==> src/rtl/ex_mem_reg.sv <==
// EX->MEM pipeline register. Also returns the MADD/MSUB accumulator state to EX.
// The {EX, MEM} stall pair selects advance, bubble or hold.
module ex_mem_reg #(
    parameter int DW      = 32,
    parameter int DDW     = 64,
    parameter int AW      = 5,
    parameter int SW      = 6,
    parameter int EX_IDX  = 3,
    parameter int MEM_IDX = 4
) (
    input  logic           clk,
    input  logic           rst_n,
    input  logic [SW-1:0]  stall,
    input  logic [AW-1:0]  ex_desReg_addr,
    input  logic           ex_en_wd,
    input  logic [DW-1:0]  ex_result,
    input  logic           ex_en_hilo,
    input  logic [DW-1:0]  ex_hi,
    input  logic [DW-1:0]  ex_lo,
    input  logic [DDW-1:0] ex_hilo_tmp,
    input  logic [1:0]     ex_count,
    output logic [AW-1:0]  mem_desReg_addr,
    output logic           mem_en_wd,
    output logic [DW-1:0]  mem_result,
    output logic           mem_en_hilo,
    output logic [DW-1:0]  mem_hi,
    output logic [DW-1:0]  mem_lo,
    output logic [DDW-1:0] hilo_tmp_o,
    output logic [1:0]     count_o
);

    typedef enum logic [1:0] {
        MODE_ADVANCE = 2'b00,
        MODE_ILLEGAL = 2'b01,
        MODE_BUBBLE  = 2'b10,
        MODE_HOLD    = 2'b11
    } mode_t;

    mode_t mode;
    logic  unused_stall;

    assign mode         = mode_t'({stall[EX_IDX], stall[MEM_IDX]});
    assign unused_stall = ^stall;

    // Anything other than advance or bubble holds, so the illegal code behaves like a hold.
    always_ff @(posedge clk) begin
        if (!rst_n) begin
            mem_desReg_addr <= '0;
            mem_en_wd       <= 1'b0;
            mem_result      <= '0;
            mem_en_hilo     <= 1'b0;
            mem_hi          <= '0;
            mem_lo          <= '0;
            hilo_tmp_o      <= '0;
            count_o         <= '0;
        end else begin
            case (mode)
                MODE_ADVANCE: begin
                    mem_desReg_addr <= ex_desReg_addr;
                    mem_en_wd       <= ex_en_wd;
                    mem_result      <= ex_result;
                    mem_en_hilo     <= ex_en_hilo;
                    mem_hi          <= ex_hi;
                    mem_lo          <= ex_lo;
                    hilo_tmp_o      <= '0;
                    count_o         <= '0;
                end
                MODE_BUBBLE: begin
                    mem_desReg_addr <= '0;
                    mem_en_wd       <= 1'b0;
                    mem_result      <= '0;
                    mem_en_hilo     <= 1'b0;
                    mem_hi          <= '0;
                    mem_lo          <= '0;
                    hilo_tmp_o      <= ex_hilo_tmp;
                    count_o         <= ex_count;
                end
                default: begin
                end
            endcase
        end
    end

    // The stall controller never stalls MEM while letting EX run.
    illegal_stall_a : assert property (@(posedge clk) rst_n |-> (mode != MODE_ILLEGAL));

endmodule

==> config.mk <==
export PLATFORM = asap7
export DESIGN_NAME = ex_mem_reg
export DESIGN_NICKNAME = d
export VERILOG_FILES = /design/src/rtl/ex_mem_reg.sv
export SDC_FILE = /design/constraint.sdc
export NUM_CORES = 1
export LEC_CHECK = 0
export BUFFER_PORTS_ARGS = -buffer_cell BUFx2_ASAP7_75t_R
export CAP_MARGIN = 40
export CORE_MARGIN = 1
export CORE_UTILIZATION = 45
export CORNER = BC
export DETAILED_ROUTE_END_ITERATION = 7
export PLACE_DENSITY = 0.8
export REMOVE_ABC_BUFFERS = 1
export SLEW_MARGIN = 40
export SYNTH_ARGS = -nofsm -noshare
export SYNTH_HDL_FRONTEND = slang
export SYNTH_SLANG_ARGS = --single-unit
export TNS_END_PERCENT = 50
==> constraint.sdc <==
# times in ps, capacitances in fF
create_clock -name clk -period 170 [get_ports clk]
set_input_delay 51 -clock clk [delete_from_list [all_inputs] [get_ports clk]]
set_output_delay 51 -clock clk [all_outputs]
set_load 1 [all_outputs]
==> summary.md, run 1 <==
| Metric | Value |
|---|---|
| Outcome | finished with violations |
| Failing checks | setup timing |
| H-tree Lvls | 4 |
| GP Congestion | about 0.57 |
| DRT iter0 DRCs | ~270 |
| Max clock buf depth | 2 |
| Cell depth of the worst setup path | 2 |
| Worst hold slack | around 2.4 ps |
| Period utilization | 1.03 |
| GR Overflow Total | 0 |
| Vias per cell | 6.73 |
| Cells along the critical path | INVx1 > BUFx3 |
| Post-layout min period | 176 ps |
| M4 GRT Util | 0.0827 |
| Fmax | 5700 MHz |
| Rel. slew slack | 0.653 |
| Clock Latency Late Sink | about 63 ps |
| 1st-pass router iterations | 4 |
| Synth Register Bits | approximately 170 |
| DRC Markers | 0 |
| CTS tree | built |
| CTS buffer count | 17 |
| Post-synth cell types | 11 |
| Final core occ | 0.649 |
| CTS clk-pin slew, worst paths | about 16 ps |
| Most Used Layer, Global Route | M2 |
| Port Buf Inserts | 341 |
| Unrepaired setup endpoints after global routing | true |
| Core area | 216 sq um |
| CP bufs+invs | 2 |
| Final worst slack | -5.57 ps |
| M3 Use GR | 0.183 |
| M4 wire length | ~470 microns |
| Gate Count Post-Synth | between 700 and 800 |
| Hold crit path type | in -> reg |
| DP HPWL | roughly 1900 microns |
| Share of layout cells above drive strength 1 | 0.569 |
| Post-synthesis sequential area ratio | 0.498 |
| Chip Width | 16.8 microns |
| NumNets Final | between 1000 and 1500 |
| Number of global-route vias before repair | roughly 7600 |
| First-pass GRT wire length | 3840 microns |
| WL/cell | ~2 microns |
| IO Pins | between 300 and 400 |
| Critical Path Max Stage Delay | 37 ps |
| Peak supply drop | about 0.01 V |
| CP max FO | 2 |
| Worst Path Arrival | about 120 ps |
| M2 WL | just under 900 microns |
| Kind of end point of the critical path | output pin |
| Syn-to-layout area delta | 41.6% |
| Worst slack at placement | ~2.3 ps |
| Number of inserted diodes | 0 |
| Post-Synthesis Mean Instance Area | around 0.13 sq um |
| PwrDens | about 25000 nW/um^2 |
| Crit path launch type | flip-flop |
| Pin count of the biggest net entering global routing | 88 |
| Max-cap viol count | 0 |
| FP Rows | 54 |
| Worst-Margin Slew | approximately 110 ps |
| Crit path max-delay family | flip-flops |
| Yosys warns | 1 |
| Starting density of the core | 0.458 |
| Die area | 283 sq um |
| Filler Cells Inserted | just under 1000 |
| Cells on worst reg2reg path | 5 |
| Root buffer selected by CTS | BUFx4 |
| Req. time, crit path | 119 ps |
| Vias | ~8700 |
| Post-Route Skew | 0 ps |
| WL final | 2650 microns |
| Fin. Hold Viols | 0 |
| Worst-path cell with the longest stage delay | DFFHQNx1 |
| Post-Syn Area | approximately 99 sq um |
| Antenna-violating nets left | 0 |
| Final setup fails | 169 |
| Fin. max-slew vios | 0 |
| Crit Path Class | reg -> out |
| GRT Total Usage | 0.106 |
| WHS Path Cells | 2 |
| Die H | between 15 and 20 microns |
| M3 routed WL | ~1200 microns |
| M2 global-route usage | 0.223 |
| Sink Count | ~170 |
| Leak | a little over 0.09 uW |
==> path summary, 6_finish.rpt <==
kind	from	end	slack, ps
worst max-delay path	mem_result[9]	mem_result[9]	-6
worst min-delay path	ex_result[27]	mem_result[27]	2
worst max register to register	mem_result[17]	mem_result[17]	60
worst min register to register	mem_hi[3]	mem_hi[3]	56
==> stage by stage <==
step / TNS, ps / cell area [sq um] / power [uW] / std cells
4_1_cts: -682 / 134 / 3530 / 1199
3_3_place_gp: 0 / 124 / 2050 / 1160
5_1_grt: -1438 / 140 / 3640 / 1287
3_5_place_dp: 0 / 124 / 2050 / 1160
6_report: -410 / 140 / 3570 / 1287
2_1_floorplan: -2630 / 91.6 / 1800 / 680
==> power breakdown <==
| group | switching (uW) | internal (uW) | total [uW] |
|---|---|---|---|
| clock | 657 | 829 | 1490 |
| sequential | 16.5 | 1570 | 1590 |
| combinational | 210 | 282 | 492 |
| total | 883 | 2680 | 3570 |
==> cell usage after synthesis (all sizes together) <==
cell type | instances | share of area
AND2 | 171 | 0.15
BUF | 74 | 0.074
AO32 | 169 | 0.20
INV | 171 | 0.076
DFFHQN | 169 | 0.50
==> layout by cell type (no fill, tap or decap), types with 3 or more instances in the layout <==
| cell type | n |
|---|---|
| AND2x2 | 169 |
| AO32x1 | 169 |
| BUFx10 | 16 |
| BUFx2 | 253 |
| BUFx24 | 4 |
| BUFx3 | 198 |
| BUFx6f | 14 |
| CKINVDCx5p33 | 3 |
| DFFHQNx1 | 169 |
| INVx1 | 170 |
| INVx5 | 5 |
==> registers in the layout, indices dropped and copies added, names as in the netlist <==
signal and cells:
count_o 2, mem_desReg_addr 5, hilo_tmp_o 64, mem_hi 32
mem_lo 32, mem_result 32, mem_en_wd 1, mem_en_hilo 1
==> worst register-to-register path, stage by stage, from the launching register on <==
cell and delay (ps):
DFFHQNx1 36, INVx1 10, BUFx3 13, BUFx3 11
AND2x2 13, AO32x1 19
==> logic make-up after synthesis <==
family	count (synthesis)	synth area share
buf+inv	245	0.150
simple gates	171	0.152
flops	169	0.498
compound gates	169	0.199
==> timing repair <==
item / in CTS / in global routing
endpoints found under the setup margin: 169 / 169
setup buffers: 7 / 6
hold endpoints to repair: 0 / 82
gates resized for setup: 169 / 0
hold buffers: 0 / 82
gates cloned: 0 / 0
==> metal layers <==
layer	up-vias	part of all wire
M3	772	0.44
M4	169	0.18
M2	4366	0.33
M1	3359	-
M5	0	0.049
M6	0	0
M7	-	0
==> area by class of cell <==
| type | instances | area (sq um) | share of cell area |
|---|---|---|---|
| clock buffers | 22 | 4.71 | 0.0336 |
| clock inverters | 10 | 1.94 | 0.0138 |
| inverters | 171 | 7.51 | 0.0536 |
| multi-input cells | 340 | 34.8 | 0.248 |
| flip-flops and latches | 169 | 49.3 | 0.352 |
| well taps | 108 | 3.15 | 0.0225 |
| repair buffers | 467 | 38.7 | 0.276 |
Power figures use the tool's default switching activity.
==> inputs of run 2 (changes only) <==
- REMOVE_ABC_BUFFERS: 1 -> not set
==> run 2 against run 1 <==
The run still ends with setup timing unresolved. Final cell count grew 3.0%. Clock skew is the same. Fmax shrank 0.34%. Sequential share of layout area shrank 0.64 points. Critical endpoint is now hilo_tmp_o[1]. Largest power group unchanged.
==> summary.md, run 2 (synthesis gave the netlist of run 1 again) <==
| Metric | Value |
|---|---|
| Most frequent cells in the layout | 300 x BUFx2, 189 x BUFx3, 170 x INVx1 |
| Core area | around 220 sq um |
| H-tree Lvls | 4 |
| CTS clk-pin slew, worst paths | 15 ps |
| DRC Markers | 0 |
| Worst-path cell with the longest stage delay | DFFHQNx1 |
| Fmax | approximately 5700 MHz |
| Critical Path Max Stage Delay | 37 ps |
| CTS tree | built |
| FP Rows | 54 |
| WL/cell | ~2.1 microns |
| Worst Path Arrival | between 100 and 150 ps |
| Rel. slew slack | 0.263 |
| Hold crit path type | in -> reg |
| Number of global-route vias before repair | a little under 8000 |
| Final core occ | 0.661 |
| Post-synth net total | approximately 930 |
| Fin. Hold Viols | 0 |
| Final setup fails | 184 |
| Pin count of the biggest net entering global routing | 170 |
| Starting density of the core | 0.458 |
| Leak | around 0.094 uW |
| WL final | around 2800 microns |
| PwrDens | about 25000 nW/um^2 |
| Cells along the critical path | INVx1 > BUFx3 |
| Final worst slack | -6.17 ps |
| Number of inserted diodes | 0 |
| IO Pins | 346 |
| Setup_tns | -518 ps |
| M4 wire length | between 400 and 500 microns |
| Worst-Margin Slew | about 240 ps |
| GP Congestion | ~0.57 |
| GRT Total Usage | 0.108 |
| Period utilization | 1.04 |
| GR Overflow Total | 0 |
| Non-Filler Instances | around 1300 |
| Syn-to-layout area delta | 44.3% |
| Req. time, crit path | between 100 and 150 ps |
| Crit path launch type | flip-flop |
| Commonest non-fill, non-tap cell in the layout | BUFx2 |
| Clock Latency Late Sink | about 62 ps |
| Share of layout cells above drive strength 1 | 0.583 |
| Unrepaired setup endpoints after global routing | true |
| Die H | around 17 microns |
| M3 routed WL | about 1300 microns |
| Kind of end point of the critical path | output pin |
| Max-cap viol count | 0 |
| CP max FO | 2 |
| Max clock buf depth | 2 |
| First-pass GRT wire length | 3880 microns |
| Sink Count | ~170 |
| Max reg flops | 64 |
| Crit Path Class | reg -> out |
| Fin. max-slew vios | 0 |
| Power Total | 3630 uW |
| Flop2flop setup slack | between 60 and 70 ps |
| Port Buf Inserts | roughly 340 |
| Chip Width | approximately 17 microns |
| M2 WL | about 900 microns |
| DP HPWL | between 1500 and 2000 microns |
| DRT iter0 DRCs | 202 |
| Post-Route Skew | 0 ps |
| 1st-pass router iterations | 4 |
| Root buffer selected by CTS | BUFx4 |
| Outcome | finished with violations |
| Largest Register | hilo_tmp_o |
| Failing checks | setup timing |
| Placed Cells | ~1200 |
| Antenna-violating nets left | 0 |
| Die area | ~280 sq um |
| Vias per cell | between 6 and 7 |
| Post-layout min period | ~180 ps |
| Vias | between 8000 and 9000 |
| CTS buffer count | 17 |
| NumNets Final | between 1000 and 1500 |
| Peak supply drop | around 0.012 V |
[run 2: cell count changes in the layout (fill, tap and decap cells not counted), sizes merged]
| cell | before | now |
|---|---|---|
| BUF | 489 | 527 |
[run 2: worst max-delay path: cells and delay by family, from the launching register on]
kind / cells / cell delay (ps)
buf+inv: 2 / 24
flops: 1 / 37
[run 2: power breakdown]
part	switching (uW)	leakage, uW	internal (uW)
registers	16.7	0.0276	1570
clock network	670	0.00561	862
logic	217	0.0611	293
total	904	0.0943	2730
[run 2: final cells by class]
cell class	count	area [sq um]
repair buffers	505	41.1
clock buffers	22	4.87
fillers	931	73.1
multi-input cells	340	34.8
inverters	171	7.51
well taps	108	3.15
clock inverters	10	1.95
flip-flops and latches	169	49.3
[run 2: path summary, 6_finish.rpt]
kind                                       end           start  cells after the start
worst max-delay path             hilo_tmp_o[1]   hilo_tmp_o[1]                      2
worst min-delay path                mem_lo[17]       ex_lo[17]                      2
worst max register to register  hilo_tmp_o[47]  hilo_tmp_o[47]                      5
worst min register to register       mem_hi[6]       mem_hi[6]                      3
[run 2: timing repair]
action / in CTS / in global routing
resized for setup: 169 / 0
endpoints found under the hold margin: 0 / 128
setup buffers: 1 / 10
hold buffers: 0 / 128
endpoints found under the setup margin: 169 / 169
[run 2: metrics by stage]
stage	instance area, sq um	hold WS (ps)	setup slack, ps
detailed placement	123	54.7	-2.03
floorplan	98.9	56.4	25.7
global placement	123	54.6	-1.66
global route	143	-0.406	-12.6
CTS	132	0.191	-6.43
finish	143	2.82	-6.17
[run 2: metal layers]
layer	share of wire	global-route usage	vias to the layer above
M1	-	-	3435
M2	0.32	0.213	4538
M3	0.46	0.190	809
M4	0.15	0.0736	199
M5	0.071	0.0586	0
M6	0	0	0
M7	0	0	-
==> inputs of run 3 (changes only) <==
- CORE_UTILIZATION: 45 -> 49
- PLACE_DENSITY: 0.8 -> 0.86
==> run 3 against run 2 <==
Critical endpoint is now mem_result[17]. Clock skew unchanged. Count of clock-buffer cells in the layout up 3. The run still ends with setup timing unresolved. Highest routed layer unchanged. Combinational power down 8.0%. Clock power about the same. Fmax up 0.92%.
==> summary.md, run 3 (synthesis gave the netlist of run 1 again) <==
| Metric | Value |
|---|---|
| Outcome | finished with violations |
| Failing checks | setup timing |
| Req. time, crit path | approximately 120 ps |
| FP Rows | 52 |
| 1st-pass router iterations | 4 |
| Final setup fails | 168 |
| Syn-to-layout area delta | 38.3% |
| Sink Count | roughly 170 |
| Fmax | roughly 5700 MHz |
| DRC Markers | 0 |
| Final core occ | 0.689 |
| Fin. Hold Viols | 0 |
| Crit Reg-Reg Startpoint | mem_result[5] |
| Max clock buf depth | 2 |
| Worst-Margin Slew | 45.0 ps |
| Fin. max-slew vios | 0 |
| Reg area | approximately 50 sq um |
| CTS tree | built |
| PwrDens | about 26000 nW/um^2 |
| Post-synth net total | roughly 930 |
| Commonest non-fill, non-tap cell in the layout | BUFx3 |
| Filler Cells Inserted | ~860 |
| Antenna-violating nets left | 0 |
| Multi-input gate area | roughly 35 sq um |
| Port Buf Inserts | about 340 |
| Largest Register | hilo_tmp_o |
| Cells along the critical path | INVx1 > BUFx3 |
| Hold crit path type | in -> reg |
| Number of inserted diodes | 0 |
| Pin count of the biggest net entering global routing | 37 |
| GRT Total Usage | 0.117 |
| Worst-path cell with the longest stage delay | DFFHQNx1 |
| First-pass GRT wire length | between 3000 and 4000 microns |
| Critical Path Max Stage Delay | around 38 ps |
| Worst Path Arrival | between 100 and 150 ps |
| Final worst slack | -4.57 ps |
| Unrepaired setup endpoints after global routing | true |
| Clock Latency Late Sink | between 60 and 70 ps |
| Leak | slightly above 0.09 uW |
| Vias per cell | between 6 and 7 |
| Vias | around 8500 |
| Rel. slew slack | 0.859 |
| Number of global-route vias before repair | just under 8000 |
| CTS buffer count | 17 |
| IO Pins | about 350 |
| Die H | around 16 microns |
| Peak supply drop | 0.0114 V |
| Max-cap viol count | 0 |
| WL final | 2640 microns |
| Starting density of the core | 0.498 |
| CP max FO | 2 |
| Crit path launch type | flip-flop |
| Post-Route Skew | 0 ps |
| GR Overflow Total | 0 |
| WL/cell | 2.14 microns |
| Root buffer selected by CTS | BUFx4 |
| Kind of end point of the critical path | output pin |
| Most frequent cells in the layout | 207 x BUFx3, 191 x BUFx2, 170 x INVx1 |
| GP Congestion | around 0.58 |
| Crit Path Class | reg -> out |
| Worst Hold Launch | ex_hilo_tmp[16] |
| Crit. Startpoint | mem_result[17] |
| H-tree Lvls | 4 |
| Core area | around 200 sq um |
| Max reg flops | between 60 and 70 |
| Period utilization | 1.03 |
| Die area | ~260 sq um |
| Chip Width | 16.2 microns |
| DRT iter0 DRCs | between 200 and 300 |
| DP HPWL | 1890 microns |
| Worst hold slack | between 2 and 3 ps |
| Share of layout cells above drive strength 1 | 0.551 |
| CTS clk-pin slew, worst paths | about 16 ps |
| NumNets Final | roughly 1300 |
| Post-layout min period | about 170 ps |
run 3: cell type report:
| class | count | share of cell area |
|---|---|---|
| sequential | 169 | 0.360 |
| timing repair buffer | 420 | 0.259 |
| multi-input combinational | 340 | 0.254 |
| inverter | 171 | 0.0549 |
| clock buffer | 25 | 0.0392 |
| tap | 104 | 0.0222 |
| clock inverter | 7 | 0.00991 |
run 3: metrics by stage:
step / power (uW) / setup TNS [ps] / cells / instance area [sq um] / worst slack [ps]
2_1_floorplan: 1890 / 0 / 754 / 98.9 / 25.7
3_3_place_gp: 2050 / 0 / 1166 / 125 / 10.5
3_5_place_dp: 2060 / 0 / 1166 / 125 / 10.1
4_1_cts: 3600 / -577 / 1206 / 134 / -5.65
5_1_grt: 3680 / -1244 / 1236 / 137 / -9.68
6_report: 3610 / -325 / 1236 / 137 / -4.57
run 3: report_power, final:
part           switching, uW  internal (uW)  leakage, uW  total, uW
registers               16.5           1570       0.0276       1590
logic                    204            265       0.0584        469
clock network            628            922      0.00576       1550
run 3: worst paths after layout:
| check | end | slack, ps | cells after the start |
|---|---|---|---|
| setup / recovery | mem_result[17] | -5 | 2 |
| hold / removal | hilo_tmp_o[16] | 3 | 2 |
| setup reg to reg | mem_result[5] | 64 | 5 |
| hold reg to reg | hilo_tmp_o[43] | 56 | 3 |
run 3: timing repair:
item                                    CTS  global route
endpoints found under the setup margin  169           169
setup buffers                             8            13
cloned                                    0             0
hold endpoints to repair                  0            17
resized for setup                       169             0
hold buffers                              0            17
pin swaps                                 0             0
run 3: layer usage:
layer  track usage  routed length [microns]  vias to the layer above  part of all wire
M1               -                        -                     3265                 -
M2           0.234                      832                     4293              0.31
M3           0.213                     1160                      773              0.44
M4          0.0787                      465                      184              0.18
M5          0.0526                      184                        0             0.070
M6               0                        0                        0                 0
M7               0                        0                        -                 0
run 3: worst max-delay path: cells and delay by family, from the launching register on:
family	cells	cell delay (ps)
flip-flops	1	38
buffers and inverters	2	24
